**src/rtl/alu_pkg.sv**
```systemverilog
// alu_pkg -- shared definitions for the sequential ALU.
// Holds the opcode constants, the controller state encoding and the
// operation select handed to the iterative multiply/divide unit.
package alu_pkg;

   localparam logic [3:0] OP_ADD  = 4'd0;
   localparam logic [3:0] OP_CLZ  = 4'd1;
   localparam logic [3:0] OP_LSL  = 4'd2;
   localparam logic [3:0] OP_AND  = 4'd3;
   localparam logic [3:0] OP_OR   = 4'd4;
   localparam logic [3:0] OP_NOT  = 4'd5;
   localparam logic [3:0] OP_XOR  = 4'd6;
   localparam logic [3:0] OP_EQ   = 4'd7;
   localparam logic [3:0] OP_MUL  = 4'd8;
   localparam logic [3:0] OP_DIVU = 4'd9;

   typedef enum logic [1:0] {
      ST_IDLE,
      ST_EXEC,
      ST_PUSH,
      ST_NEXT
   } state_t;

   typedef enum logic {
      MD_MUL,
      MD_DIV
   } muldiv_op_t;

endpackage

```
**src/rtl/alu_muldiv.sv**
```systemverilog
// alu_muldiv -- iterative unsigned multiply / restoring divide, one bit
// per clock, WIDTH clocks per operation.
// Ports:
//   clk, rst        clock, synchronous active-high reset
//   start           load operands and begin (single-cycle pulse)
//   mode            MD_MUL or MD_DIV
//   in1, in2        MUL: in1*in2; DIV: in2 / in1
//   done            high during the final iteration cycle
//   res_lo, res_hi  value the final iteration produces (valid with done):
//                   MUL low/high product, DIV quotient/remainder
module alu_muldiv
   import alu_pkg::*;
#(
   parameter int WIDTH = 32
) (
   input  logic             clk,
   input  logic             rst,
   input  logic             start,
   input  muldiv_op_t       mode,
   input  logic [WIDTH-1:0] in1,
   input  logic [WIDTH-1:0] in2,
   output logic             done,
   output logic [WIDTH-1:0] res_lo,
   output logic [WIDTH-1:0] res_hi
);

   localparam int CW = $clog2(WIDTH);

   logic             active;
   muldiv_op_t       mode_q;
   logic [CW-1:0]    count;
   logic [WIDTH-1:0] hi;
   logic [WIDTH-1:0] lo;
   logic [WIDTH-1:0] m;

   logic [WIDTH:0]   prod_sum;
   logic [WIDTH:0]   div_shift;
   logic [WIDTH-1:0] div_diff;
   logic             no_borrow;
   logic [WIDTH-1:0] step_hi;
   logic [WIDTH-1:0] step_lo;

   // One iteration. Both algorithms share the {hi,lo} pair: multiply
   // shifts right, adding the multiplicand when the multiplier LSB is set;
   // divide shifts the dividend left into the remainder and subtracts the
   // divisor when it fits. A zero divisor always "fits", which yields an
   // all-ones quotient and leaves the dividend as the remainder.
   always_comb begin
      prod_sum  = {1'b0, hi} + (lo[0] ? {1'b0, m} : '0);
      div_shift = {hi, lo[WIDTH-1]};
      no_borrow = (div_shift >= {1'b0, m});
      div_diff  = div_shift[WIDTH-1:0] - m;
      step_hi   = hi;
      step_lo   = lo;
      if (mode_q == MD_MUL) begin
         step_hi = prod_sum[WIDTH:1];
         step_lo = {prod_sum[0], lo[WIDTH-1:1]};
      end else if (no_borrow) begin
         step_hi = div_diff;
         step_lo = {lo[WIDTH-2:0], 1'b1};
      end else begin
         step_hi = div_shift[WIDTH-1:0];
         step_lo = {lo[WIDTH-2:0], 1'b0};
      end
   end

   assign done   = active && (count == CW'(WIDTH - 1));
   assign res_lo = step_lo;
   assign res_hi = step_hi;

   // Iteration state: operands load on start, then one step per clock
   // until the last of WIDTH iterations retires.
   always_ff @(posedge clk) begin
      if (rst) begin
         active <= 1'b0;
         mode_q <= MD_MUL;
         count  <= '0;
         hi     <= '0;
         lo     <= '0;
         m      <= '0;
      end else if (start) begin
         active <= 1'b1;
         mode_q <= mode;
         count  <= '0;
         hi     <= '0;
         lo     <= in2;
         m      <= in1;
      end else if (active) begin
         hi    <= step_hi;
         lo    <= step_lo;
         count <= count + 1'b1;
         if (done) begin
            active <= 1'b0;
         end
      end
   end

endmodule

```
**src/rtl/alu_seq.sv**
```systemverilog
// alu_seq -- sequenced ALU with push/next handshake strobes.
// Ports:
//   clk, rst              clock, synchronous active-high reset
//   enable                start request, honoured only while idle
//   in1, in2, pc          operands and current program counter
//   op_code               operation select (see alu_pkg)
//   sub, cjmp, crjmp      subtract / conditional jump / relative jump
//   out1, out2            registered primary and secondary results
//   push_result           one-cycle strobe: results final
//   next                  one-cycle strobe: sequencer may advance
//   busy                  high whenever not idle
module alu_seq
   import alu_pkg::*;
#(
   parameter int WIDTH     = 32,
   parameter int MULDIV_EN = 1
) (
   input  logic             clk,
   input  logic             rst,
   input  logic             enable,
   input  logic [WIDTH-1:0] in1,
   input  logic [WIDTH-1:0] in2,
   input  logic [WIDTH-1:0] pc,
   input  logic [3:0]       op_code,
   input  logic             sub,
   input  logic             cjmp,
   input  logic             crjmp,
   output logic [WIDTH-1:0] out1,
   output logic [WIDTH-1:0] out2,
   output logic             push_result,
   output logic             next,
   output logic             busy
);

   localparam int SHW = $clog2(WIDTH);

   state_t           state;
   state_t           next_state;
   logic             is_multi;
   logic             accept;
   logic             md_start;
   muldiv_op_t       md_mode;
   logic             md_done;
   logic [WIDTH-1:0] md_lo;
   logic [WIDTH-1:0] md_hi;

   logic [WIDTH:0]     add_sum;
   logic [2*WIDTH-1:0] lsl_wide;
   logic [WIDTH-1:0]   jump_target;
   logic [WIDTH-1:0]   clz_count;
   logic [WIDTH-1:0]   comb_lo;
   logic [WIDTH-1:0]   comb_hi;

   assign is_multi = (MULDIV_EN != 0) && ((op_code == OP_MUL) || (op_code == OP_DIVU));
   assign accept   = (state == ST_IDLE) && enable;
   assign md_start = accept && is_multi;
   assign md_mode  = (op_code == OP_DIVU) ? MD_DIV : MD_MUL;

   // Subtraction reuses the adder as ~in1 + in2 + 1, so the carry out
   // reads as "no borrow".
   assign add_sum  = {1'b0, (sub ? ~in1 : in1)} + {1'b0, in2} + (WIDTH + 1)'(sub);
   assign lsl_wide = {{WIDTH{1'b0}}, in2} << in1[SHW-1:0];
   assign jump_target = (in1 == '0) ? (crjmp ? pc + in2 : in2) : pc + WIDTH'(1);

   // Leading-zero count: scanning upward lets the highest set bit win.
   always_comb begin
      clz_count = WIDTH'(WIDTH);
      for (int i = 0; i < WIDTH; i++) begin
         if (in1[i]) begin
            clz_count = WIDTH'(WIDTH - 1 - i);
         end
      end
   end

   // Single-cycle result selection; reserved opcodes (and MUL/DIVU when
   // the iterative unit is absent) fall through to zero.
   always_comb begin
      comb_lo = '0;
      comb_hi = '0;
      case (op_code)
         OP_ADD: begin
            if (cjmp) begin
               comb_lo = jump_target;
            end else begin
               comb_lo = add_sum[WIDTH-1:0];
               comb_hi = {{(WIDTH-1){1'b0}}, add_sum[WIDTH]};
            end
         end
         OP_CLZ: comb_lo = clz_count;
         OP_LSL: begin
            comb_lo = lsl_wide[WIDTH-1:0];
            comb_hi = lsl_wide[2*WIDTH-1:WIDTH];
         end
         OP_AND: comb_lo = in1 & in2;
         OP_OR:  comb_lo = in1 | in2;
         OP_NOT: comb_lo = ~in1;
         OP_XOR: comb_lo = in1 ^ in2;
         OP_EQ:  comb_lo = {{(WIDTH-1){1'b0}}, (in1 == in2)};
         default: begin
            comb_lo = '0;
            comb_hi = '0;
         end
      endcase
   end

   // The iterative unit only exists when enabled; otherwise it never
   // reports completion and MUL/DIVU are treated as single-cycle reserved.
   generate
      if (MULDIV_EN != 0) begin : g_muldiv
         alu_muldiv #(.WIDTH(WIDTH)) u_muldiv (
            .clk    (clk),
            .rst    (rst),
            .start  (md_start),
            .mode   (md_mode),
            .in1    (in1),
            .in2    (in2),
            .done   (md_done),
            .res_lo (md_lo),
            .res_hi (md_hi)
         );
      end else begin : g_no_muldiv
         assign md_done = 1'b0;
         assign md_lo   = '0;
         assign md_hi   = '0;
      end
   endgenerate

   // Controller state register.
   always_ff @(posedge clk) begin
      if (rst) begin
         state <= ST_IDLE;
      end else begin
         state <= next_state;
      end
   end

   // Next-state and strobe decode.
   always_comb begin
      next_state  = state;
      push_result = 1'b0;
      next        = 1'b0;
      busy        = 1'b1;
      case (state)
         ST_IDLE: begin
            busy = 1'b0;
            if (enable) begin
               next_state = is_multi ? ST_EXEC : ST_PUSH;
            end
         end
         ST_EXEC: begin
            if (md_done) begin
               next_state = ST_PUSH;
            end
         end
         ST_PUSH: begin
            push_result = 1'b1;
            next_state  = ST_NEXT;
         end
         ST_NEXT: begin
            next       = 1'b1;
            next_state = ST_IDLE;
         end
         default: next_state = ST_IDLE;
      endcase
   end

   // Result registers: single-cycle ops capture on the accepting edge,
   // iterative ops on the edge that retires their last step; otherwise hold.
   always_ff @(posedge clk) begin
      if (rst) begin
         out1 <= '0;
         out2 <= '0;
      end else if (accept && !is_multi) begin
         out1 <= comb_lo;
         out2 <= comb_hi;
      end else if ((state == ST_EXEC) && md_done) begin
         out1 <= md_lo;
         out2 <= md_hi;
      end
   end

endmodule

```
**config.mk**
```make
export PLATFORM = ihp-sg13g2
export DESIGN_NAME = alu_seq
export DESIGN_NICKNAME = d
export VERILOG_FILES = /design/src/rtl/alu_pkg.sv /design/src/rtl/alu_muldiv.sv /design/src/rtl/alu_seq.sv
export SDC_FILE = /design/constraint.sdc
export NUM_CORES = 1
export LEC_CHECK = 0
export ABC_AREA = 0
export BUFFER_PORTS_ARGS = -buffer_cell sg13g2_buf_2
export CAP_MARGIN = 5
export CORE_MARGIN = 35
export CORE_UTILIZATION = 55
export DETAILED_ROUTE_END_ITERATION = 10
export GPL_ROUTABILITY_DRIVEN = 1
export MAX_ROUTING_LAYER = Metal4
export PLACE_DENSITY = 0.76
export SLEW_MARGIN = 15
export SYNTH_ARGS = -nofsm -noshare
export SYNTH_HDL_FRONTEND = slang
export SYNTH_SLANG_ARGS = --single-unit
```
**constraint.sdc**
```tcl
create_clock -name clk -period 4.2 [get_ports clk]
set_input_delay 0.42 -clock clk [delete_from_list [all_inputs] [get_ports clk]]
set_output_delay 0.42 -clock clk [all_outputs]
set_load 0.02 [all_outputs]
```
# --- Word level (Yosys, flattened, before mapping) ---
# Index checks and enable logic that the tools add are counted.
# W data, S select, Z words.
op_classes:
  n_eq_ne: 16
  mul: 0
  n_lt_le_gt_ge: 1
  n_reduce_logical: 14
  shifts: 1
  n_addsub: 7
  n_mux: 61
  n_bitwise: 4
  n_div: 0
op_table:
  columns: ["op", "count"]
  rows:
  - ["$mux W32", 44]
  - ["$pmux W32 S8", 1]
  - ["$pmux W32 S2", 1]
  - ["$shl A32 B5 Y64", 1]
  - ["$add A32 B32 Y33", 1]
  - ["$add A32 B33 Y33", 1]
  - ["$add A33 B1 Y33", 1]
  - ["$ge A33 B32 Y1", 1]
  - ["$add A32 B1 Y32 const B", 1]
  - ["$add A32 B32 Y32", 1]
  - ["$and A32 B32 Y32", 1]
  - ["$eq A32 B32 Y1", 1]
  - ["$logic_not A32 Y1", 1]
  - ["$not A32 Y32", 1]
  - ["$or A32 B32 Y32", 1]
  - ["$sub A32 B32 Y32", 1]
  - ["$xor A32 B32 Y32", 1]
  - ["$eq A4 B3 Y1 const B", 4]
  - ["$mux W6", 2]
  - ["$mux W1", 9]
  - ["$eq A4 B2 Y1 const B", 2]
  - ["$eq A4 B4 Y1 const B", 2]
  - ["$pmux W2 S4", 1]
  - ["$mux W2", 3]
  - ["other kinds (14)", 21]
totals:
  latchBits: 0
  mem_count: 0
  ramBits: 0
  romBits: 0
  inputBits: 106
  regBits: 169
  out_inout_bits: 67

# --- Longest topological paths before layout ---
# Gate-level depths: netlist of run 1.
depth:
  word_depth: 34
  depth_mapped: 37
  depth_no_buf: 25

# --- Hierarchy ---
# From an unflattened synthesis of run 1, not the netlist that was laid out.
hier_totals:
  hier_cells: 3860
  hier_area_um2: 44383.9
modules_own_cells:
  columns: ["module", "instances", "seq_area_each_um2", "cells_each", "area_per_inst_um2"]
  rows:
  - ["alu_seq", 1, 3233.3, 2245, 24893.2]
  - ["alu_muldiv", 1, 5045.8, 1615, 19490.7]

# --- Worst setup path after synthesis of run 1 ---
# OpenSTA, ideal clock, no wires.
synth_timing:
  path_kind: "input to register"
  start: "in sub"
  end: "reg out2[0]"
  t_arrival_ns: 4.294
  path_buffers: 12
  setup_ns: 0.126
  stages: 37
  setup_slack_ns: -0.220
  path_cell_list: "buf_8 -> buf_16 -> and2_1 -> a22oi_1 -> and4_1 -> buf_8 -> and2_1 -> nor3_1 -> or3_1 -> buf_2 -> a22oi_1 -> buf_4 -> a21o_2 -> nand3_1 -> buf_4 -> a22oi_1 -> buf_4 -> a221oi_1 -> or4_1 -> buf_4 -> and3_2 -> buf_8 -> a221oi_1 -> a22oi_1 -> buf_1 -> or4_1 -> and4_1 -> buf_2 -> a221oi_1 -> a22oi_1 -> buf_2 -> nor4_1 -> nor4_2 -> a221oi_1 -> nor2_1 -> a221oi_1 -> nor4_1"
synth_via:
  elab_chain_cells: 6
synth_rtl:
  columns: ["element", "line_no", "source"]
  rows:
  - ["from (decl)", "alu_seq.sv:25", "input logic sub,"]
  - ["$mux W32", "alu_seq.sv:61", "assign add_sum = {1'b0, (sub ? ~in1 : in1)} + {1'b0, in2} + (WIDTH + 1)'(sub);"]
  - ["$add A32 B32 Y33", "alu_seq.sv:61", null]
  - ["$add A33 B1 Y33 (*)", "alu_seq.sv:61", null]
  - ["$mux W1 (*)", "alu_seq.sv:82", "if (cjmp) begin"]
  - ["$pmux W32 S2 (*)", "alu_seq.sv:80", "case (op_code)"]
  - ["$mux W32 (*)", "alu_seq.sv:173", "end else if (accept && !is_multi) begin"]
  - ["to (signal assigned)", "alu_seq.sv:175", "out2 <= comb_hi;"]
  - ["to (signal assigned)", "alu_seq.sv:178", "out2 <= md_hi;"]
  - ["to (decl)", "alu_seq.sv:29", "output logic [WIDTH-1:0] out2,"]
# Mark *: on every way between the ends. The rest lies on a longest branch, timed or not.
# A chain may end at the register's enable or synchronous reset.

# --- Final worst setup path of run 1 ---
layout_timing:
  start: "in in2[0]"
  end: "reg out1[11]"
layout_via:
  elab_chain_cells: 6
layout_rtl:
  columns: ["element", "line_no", "source"]
  rows:
  - ["from (decl)", "alu_seq.sv:22", "input logic [WIDTH-1:0] in2,"]
  - ["branches (longest 4 deep; another with $add A32 B32 Y33)", null, null]
  - ["$pmux W32 S8 (*)", "alu_seq.sv:80", null]
  - ["$mux W32 (*)", "alu_seq.sv:173", null]
  - ["to (signal assigned)", "alu_seq.sv:174", "out1 <= comb_lo;"]
  - ["to (signal assigned)", "alu_seq.sv:177", "out1 <= md_lo;"]
  - ["to (decl)", "alu_seq.sv:28", "output logic [WIDTH-1:0] out1,"]
# Mark *: on every way between the ends.

==> results of run 1 <==
==> power breakdown <==
part / total, uW / switching, uW / internal [uW]
registers: 2300 / 37.0 / 2260
clock network: 1720 / 584 / 1140
logic: 1570 / 943 / 625
==> logic make-up after synthesis <==
logic type	share of synthesized area (%)
multiplexers	5.83
AND/OR/NAND/NOR	28.8
other	0.0177
XOR/XNOR	10.5
AO/OA/AOI/OAI	23.9
buffers and inverters	10.8
flip-flops	20.2
==> registers in the layout, indices dropped and copies added (netlist names) <==
| name | cells |
|---|---|
| g_muldiv.u_muldiv.mode_q | 1 |
| g_muldiv.u_muldiv.active | 1 |
| state | 2 |
| g_muldiv.u_muldiv.m | 32 |
| g_muldiv.u_muldiv.count | 5 |
| out2 | 32 |
| g_muldiv.u_muldiv.hi | 32 |
| g_muldiv.u_muldiv.lo | 32 |
| out1 | 32 |
==> per-layer routing <==
| metal | wire, um | global-route usage [%] | vias to the layer above |
|---|---|---|---|
| Metal2 | 55500 | 31.5 | 12500 |
| Metal5 | 0 | - | - |
| Metal4 | 16300 | 1.92 | 0 |
| Metal1 | - | - | 13100 |
| Metal3 | 50400 | 18.8 | 1853 |
==> stage by stage <==
stage               setup TNS, ns  std cells  cell area (um^2)
floorplan                 -0.0181       3777             42300
global placement           -0.382       3934             43500
detailed placement          -1.43       3934             43500
CTS                             0       3992             45100
global route                -3.18       4102             46300
finish                    -0.0848       4102             46300
==> worst paths after layout <==
path	start	to	slack, ns	depth (start not counted)
max	in2[0]	out1[11]	-0.07	45
max reg2reg	g_muldiv.u_muldiv.m[1]	out2[21]	0.08	39
min	in1[17]	g_muldiv.u_muldiv.m[17]	0.26	3
min reg2reg	out1[1]	out1[1]	0.31	2
==> repair_timing <==
item	in CTS	in global routing
setup endpoints to repair	0	71
resized for setup	0	64
setup buffers	0	115
==> worst max-delay path, delay by kind of cell <==
| kind | cells | cell delay (ns) |
|---|---|---|
| AND/OR/NAND/NOR | 10 | 1.11 |
| XOR/XNOR | 1 | 0.09 |
| AO/OA/AOI/OAI | 6 | 0.80 |
| buffers and inverters | 28 | 2.10 |
==> layout make-up <==
cell class	instances	area, um^2	share of cell area (%)
multi-input cells	2858	28700	61.9
flip-flops and latches	169	8280	17.9
repair buffers	742	6020	13.0
clock buffers	49	1500	3.25
tie cells	169	1230	2.65
inverters	106	577	1.25
clock inverters	9	49.0	0.106
==> layout by cell type (no fill, tap or decap), types with 11 or more instances in the layout <==
| cell type | Yosys | layout |
|---|---|---|
| sg13g2_a21o_1 | 36 | 36 |
| sg13g2_a21oi_1 | 460 | 436 |
| sg13g2_a21oi_2 | 1 | 25 |
| sg13g2_a221oi_1 | 74 | 74 |
| sg13g2_a22oi_1 | 93 | 93 |
| sg13g2_and2_1 | 94 | 94 |
| sg13g2_and3_1 | 15 | 15 |
| sg13g2_and4_1 | 12 | 11 |
| sg13g2_buf_1 | 423 | 533 |
| sg13g2_buf_16 | 2 | 19 |
| sg13g2_buf_2 | 26 | 192 |
| sg13g2_buf_8 | 12 | 41 |
| sg13g2_dfrbpq_1 | 169 | 166 |
| sg13g2_inv_1 | 106 | 115 |
| sg13g2_mux2_1 | 132 | 132 |
| sg13g2_nand2_1 | 438 | 435 |
| sg13g2_nand2b_1 | 53 | 53 |
| sg13g2_nand3_1 | 85 | 85 |
| sg13g2_nand3b_1 | 17 | 17 |
| sg13g2_nand4_1 | 50 | 50 |
| sg13g2_nor2_1 | 441 | 438 |
| sg13g2_nor2b_1 | 48 | 46 |
| sg13g2_nor3_1 | 77 | 74 |
| sg13g2_nor4_1 | 30 | 19 |
| sg13g2_nor4_2 | 3 | 14 |
| sg13g2_o21ai_1 | 337 | 337 |
| sg13g2_or2_1 | 35 | 35 |
| sg13g2_or3_1 | 15 | 15 |
| sg13g2_tiehi | 1 | 169 |
| sg13g2_xnor2_1 | 215 | 215 |
| sg13g2_xor2_1 | 81 | 81 |
==> qor.csv, run 1 <==
stage,metric,value,unit
worst_setup_path,crit-path max cell delay,0.23,ns
cts,maximum count of clock buffers along a single path,3,
global_route,global-route wire length before repair,175000,um
drt,post-detailed-route DRC marker count,0,
logic_synthesis,most used flip-flop cell after synthesis,sg13g2_dfrbpq_1,
worst_setup_path,critical path's slowest cell,sg13g2_and4_2,
drt,post-detailed-route wirelength per cell,29.8,um
global_route,GRT Util Overall,17.5,%
hold_path,Worst Hold Class,input port to flip-flop,
cts,clock root buffer,sg13g2_buf_8,
sta,max_slew headroom,80.6,%
global_route,pin count of the biggest net entering global routing,17,
finish,antenna diode count,0,
finish,share of post-route cells with drive strength above 1,7.78,%
cts,CTS tree,built,
sta,number of max-fanout violations in the final report,1,
pwr,ratio of total power to cell area,121,nW/um^2
floorplanning,starting utilization of the core area,56.0,%
worst_setup_path,Most Frequent Cell on Critical Path,sg13g2_buf_1,
finish,area grow syn2layout,12.8,%
worst_setup_path,path type of the worst setup path,input port to flip-flop,
logic_synthesis,most area-hungry cell type in the Yosys netlist,sg13g2_dfrbpq_1,
worst_setup_path,worst-path fanout max,7,
drt,number of DRC markers after the initial detailed-route iteration,2602,
cts,H-tree Lvls,5,
status,violations in the final reports,"max-fanout violations, negative setup slack",
sta,Worst Hold Margin,0.260,ns
sta,setup ws final,-0.0673,ns
sta,Hold Fails Final Rpt,0,
logic_synthesis,flop and latch count out of synthesis,169,
sta,RSZ-0062 raised after global routing,yes,
cts,post-cts hold buffer count,0,
worst_setup_path,crit path launch type,input port,
worst_setup_path,Required @ worst endpoint,4.46,ns
floorplanning,horizontal die dimension,343,um
global_route,via count of the first global-routing pass,24700,
finish,Final nets,4201,
global_route,initial antenna violation count,0,
drt,Vias,27500,
floorplanning,floorplan row count,71,
sta,slew at the pin with the worst max-slew slack,0.486,ns
finish,number of fill cells,4202,
logic_synthesis,post-synth top area share,20.2,%
finish,fin util,63.2,%
logic_synthesis,Syn Area/Cell,11.4,um^2
placement,Port-buffer cells,172,
drt,post-detailed-route count of antenna-violating nets,0,
pwr,static leakage,1.86,uW
floorplanning,die outline area,118000,um^2
drt,final wirelength,122000,um
pwr,Worst VDD drop,0.00654,V
logic_synthesis,cell types with the largest area share after synthesis,"sg13g2_dfrbpq_1 20%, sg13g2_a21oi_1 10%, sg13g2_nor2_1 7.8%",
logic_synthesis,top cell types by occurrence after synthesis,"460 x sg13g2_a21oi_1, 441 x sg13g2_nor2_1, 438 x sg13g2_nand2_1",
sta,number of pins with negative max-slew slack in the final report,0,
floorplanning,top-level I/O count,173,
logic_synthesis,number of synthesis warnings,1,
logic_synthesis,sequential fraction of the synthesis area,20.2,%
placement,DP Wirelength,99300,um
floorplanning,tap cell instance count,0,
drt,detailed-router iteration count before antenna repair,5,
cts,Num Clock Sinks,169,
drt,Vias/cell,6.70,
sta,post-route minimum period,4.27,ns
cts,Num CTS Buffers,49,
logic_synthesis,Netlist Area Pre-Place,41100,um^2
sta,worst setup skew after layout,0.0130,ns
floorplanning,die height,343,um
logic_synthesis,Netlist cell types,37,
pwr,post-layout total power,5590,uW
logic_synthesis,synthesized netlist cell count,3609,
sta,f_max,0.234,GHz
worst_setup_path,nature of the critical path endpoint,flip-flop,
placement,Final Wtd Congestion,0.776,
global_route,overflow left after global routing,0,
logic_synthesis,most instantiated library cell after synthesis,sg13g2_a21oi_1,
sta,ratio of final minimum period to clock period,102,%
placement,worst slack at placement,-0.267,ns
cts,clock network latency to the later pin of the worst-skew pair,0.39,ns
sta,final setup violation count,2,
worst_setup_path,arrival time worst endpoint,4.53,ns
status,run status,"finished, violations left",
flow_run,max capacitance violation total,0,
cts,post-CTS clock slew at the launch and capture registers of the worst setup and hold paths,0.03,ns
floorplanning,Core Footprint,73300,um^2
No activity file was read; power rests on OpenSTA's default activity.
==> run 2: changes to the inputs <==
--- a/config.mk
+++ b/config.mk
@@ -9,11 +9,10 @@
 export BUFFER_PORTS_ARGS = -buffer_cell sg13g2_buf_2
 export CAP_MARGIN = 5
 export CORE_MARGIN = 35
-export CORE_UTILIZATION = 55
+export CORE_UTILIZATION = 38
 export DETAILED_ROUTE_END_ITERATION = 10
 export GPL_ROUTABILITY_DRIVEN = 1
 export MAX_ROUTING_LAYER = Metal4
-export PLACE_DENSITY = 0.76
 export SLEW_MARGIN = 15
 export SYNTH_ARGS = -nofsm -noshare
 export SYNTH_HDL_FRONTEND = slang
==> run 2 against run 1 <==
  * The flow finishes with violations (max-fanout violations)
  * Utilization is 20 points lower
  * Combinational power about the same
  * Power is 11% higher
==> qor.csv, run 2 (same netlist as run 1, synthesis figures left out) <==
stage,metric,value,unit,change
sta,ratio of final minimum period to clock period,98.8,%,was 102%
finish,area grow syn2layout,13.5,%,was 12.8%
drt,Vias/cell,6.51,,was 6.70
flow_run,max capacitance violation total,0,,unchanged
worst_setup_path,path type of the worst setup path,input port to flip-flop,,unchanged
pwr,Worst VDD drop,0.00739,V,was 0.00654 V
worst_setup_path,Reg2Reg Capture Point,g_muldiv.u_muldiv.hi[31],,was out2[21]
drt,detailed-router iteration count before antenna repair,5,,unchanged
sta,post-route minimum period,4.15,ns,was 4.27 ns
sta,RSZ-0062 raised after global routing,yes,,unchanged
sta,setup ws final,0.0505,ns,was -0.0673 ns
finish,share of post-route cells with drive strength above 1,7.79,%,was 7.78%
worst_setup_path,Worst R2R Start,g_muldiv.u_muldiv.m[0],,was g_muldiv.u_muldiv.m[1]
status,run status,"finished, violations left",,unchanged
status,violations in the final reports,max-fanout violations,,"was max-fanout violations, negative setup slack"
floorplanning,tap cell instance count,0,,unchanged
floorplanning,starting utilization of the core area,38.5,%,was 56.0%
drt,number of DRC markers after the initial detailed-route iteration,1882,,was 2602
floorplanning,floorplan row count,86,,was 71
sta,number of max-fanout violations in the final report,1,,unchanged
pwr,ratio of total power to cell area,133,nW/um^2,was 121 nW/um^2
placement,DP Wirelength,105000,um,was 99300 um
drt,Vias,26300,,was 27500
worst_setup_path,worst-path fanout max,7,,unchanged
floorplanning,top-level I/O count,173,,unchanged
worst_setup_path,crit path launch type,input port,,unchanged
cts,maximum count of clock buffers along a single path,3,,unchanged
floorplanning,horizontal die dimension,399,um,was 343 um
global_route,via count of the first global-routing pass,24600,,was 24700
finish,antenna diode count,0,,unchanged
floorplanning,Core Footprint,107000,um^2,was 73300 um^2
global_route,GRT Util Overall,13.4,%,was 17.5%
worst_setup_path,R2R depth,29,,was 39
sta,Hold Fails Final Rpt,0,,unchanged
placement,worst slack at placement,-0.165,ns,was -0.267 ns
sta,final setup violation count,0,,was 2
sta,worst setup skew after layout,0.0137,ns,was 0.0130 ns
sta,number of pins with negative max-slew slack in the final report,0,,unchanged
cts,post-CTS clock slew at the launch and capture registers of the worst setup and hold paths,0.02,ns,was 0.03 ns
placement,Final Wtd Congestion,0.716,,was 0.776
sta,slew at the pin with the worst max-slew slack,0.814,ns,was 0.486 ns
cts,Num CTS Buffers,49,,unchanged
worst_setup_path,nature of the critical path endpoint,flip-flop,,unchanged
drt,post-detailed-route wirelength per cell,30.9,um,was 29.8 um
worst_setup_path,critical path's slowest cell,sg13g2_or4_1,,was sg13g2_and4_2
hold_path,depth of the worst hold-timing path,2,,was 3
worst_setup_path,arrival time worst endpoint,4.33,ns,was 4.53 ns
pwr,static leakage,3.92,uW,was 1.86 uW
drt,post-detailed-route count of antenna-violating nets,0,,unchanged
sta,max_slew headroom,67.5,%,was 80.6%
drt,final wirelength,125000,um,was 122000 um
floorplanning,die height,399,um,was 343 um
worst_setup_path,crit-path max cell delay,0.27,ns,was 0.23 ns
cts,H-tree Lvls,5,,unchanged
worst_setup_path,Required @ worst endpoint,4.38,ns,was 4.46 ns
hold_path,Worst Hold Class,flip-flop to flip-flop,,was input port to flip-flop
global_route,pin count of the biggest net entering global routing,17,,unchanged
cts,clock network latency to the later pin of the worst-skew pair,0.30,ns,was 0.39 ns
cts,CTS tree,built,,unchanged
global_route,initial antenna violation count,0,,unchanged
finish,Final nets,4145,,was 4201
cts,Num Clock Sinks,169,,unchanged
worst_setup_path,worst setup slack for register-to-register paths,0.14,ns,was 0.08 ns
cts,clock root buffer,sg13g2_buf_16,,was sg13g2_buf_8
sta,Setup TNS,0,ns,was -0.0848 ns
sta,f_max,0.241,GHz,was 0.234 GHz
global_route,overflow left after global routing,0,,unchanged
placement,Port-buffer cells,172,,unchanged
finish,most frequent cells in the layout,"481 x sg13g2_buf_1, 439 x sg13g2_nor2_1, 436 x sg13g2_a21oi_1",,"was 533 x sg13g2_buf_1, 438 x sg13g2_nor2_1, 436 x sg13g2_a21oi_1"
hold_path,start point of the worst min-delay path,out1[11],,was in1[17]
hold_path,Hold EP,out1[11],,was g_muldiv.u_muldiv.m[17]
worst_setup_path,Most Frequent Cell on Critical Path,sg13g2_a22oi_1,,was sg13g2_buf_1
finish,most frequent standard cell in the layout excluding fill and tap cells,sg13g2_buf_1,,unchanged
floorplanning,die outline area,159000,um^2,was 118000 um^2
global_route,global-route wire length before repair,179000,um,was 175000 um
drt,post-detailed-route DRC marker count,0,,unchanged
-- run 2: report_power, final --
part	switching, uW	internal, uW	total (uW)
sequential	35.9	2260	2300
combinational	936	604	1540
clock	653	1700	2350
total	1620	4560	6190
-- run 2: worst max-delay path by stage --
stage                                      start                        to  slack, ns  cells after the start
after CTS                 g_muldiv.u_muldiv.m[1]  g_muldiv.u_muldiv.hi[21]        0.1                     27
final                                     in2[2]                  out1[31]       0.05                     31
after floorplan                           in2[1]                   out2[0]      -0.02                     36
after global routing                      in2[2]                  out1[31]      -0.16                     32
after global placement                    in1[1]                  out1[30]      -0.04                     29
after detailed placement                  in1[1]                  out1[30]      -0.16                     29
-- run 2: repair_timing --
item	in CTS	in global routing
setup endpoints to repair	0	71
hold buffers	0	0
endpoints found under the hold margin	0	0
setup buffers	0	49
resized for setup	0	64
-- run 2: through the flow --
step           hold slack [ns]  instance area (um^2)  std cells  total power (uW)  util, %
2_1_floorplan            0.308                 42300       3777              3350        -
3_3_place_gp             0.294                 43600       3941              3780     40.8
3_5_place_dp             0.296                 43600       3941              3790     40.8
4_1_cts                  0.301                 45800       3999              6150     42.9
5_1_grt                  0.306                 46600       4046              6420     43.7
6_report                 0.309                 46600       4046              6190     43.7
-- run 2: final cells by class --
class                   instances  area, um^2
clock buffers                  49        2220
tie cells                     169        1230
clock inverters                 9        49.0
repair buffers                686        5640
multi-input cells            2858       28600
inverters                     106         577
fillers                      6954       60100
flip-flops and latches        169        8290
-- run 2: critical path, delay by kind of cell --
kind / cells / cell delay (ns)
AOI/OAI and AO/OA: 12 / 1.60
buffers and inverters: 6 / 0.61
muxes: 1 / 0.18
and+or+nand+nor: 12 / 1.55
-- run 2: per-layer routing --
layer | routed length [um] | vias to the layer above | GRT usage [%] | share of wire, %
Metal1 | - | 13000 | - | -
Metal3 | 56600 | 1166 | 16.1 | 45
Metal5 | 0 | - | - | 0
Metal2 | 58800 | 12200 | 22.7 | 47
Metal4 | 9540 | 0 | 0.667 | 7.6
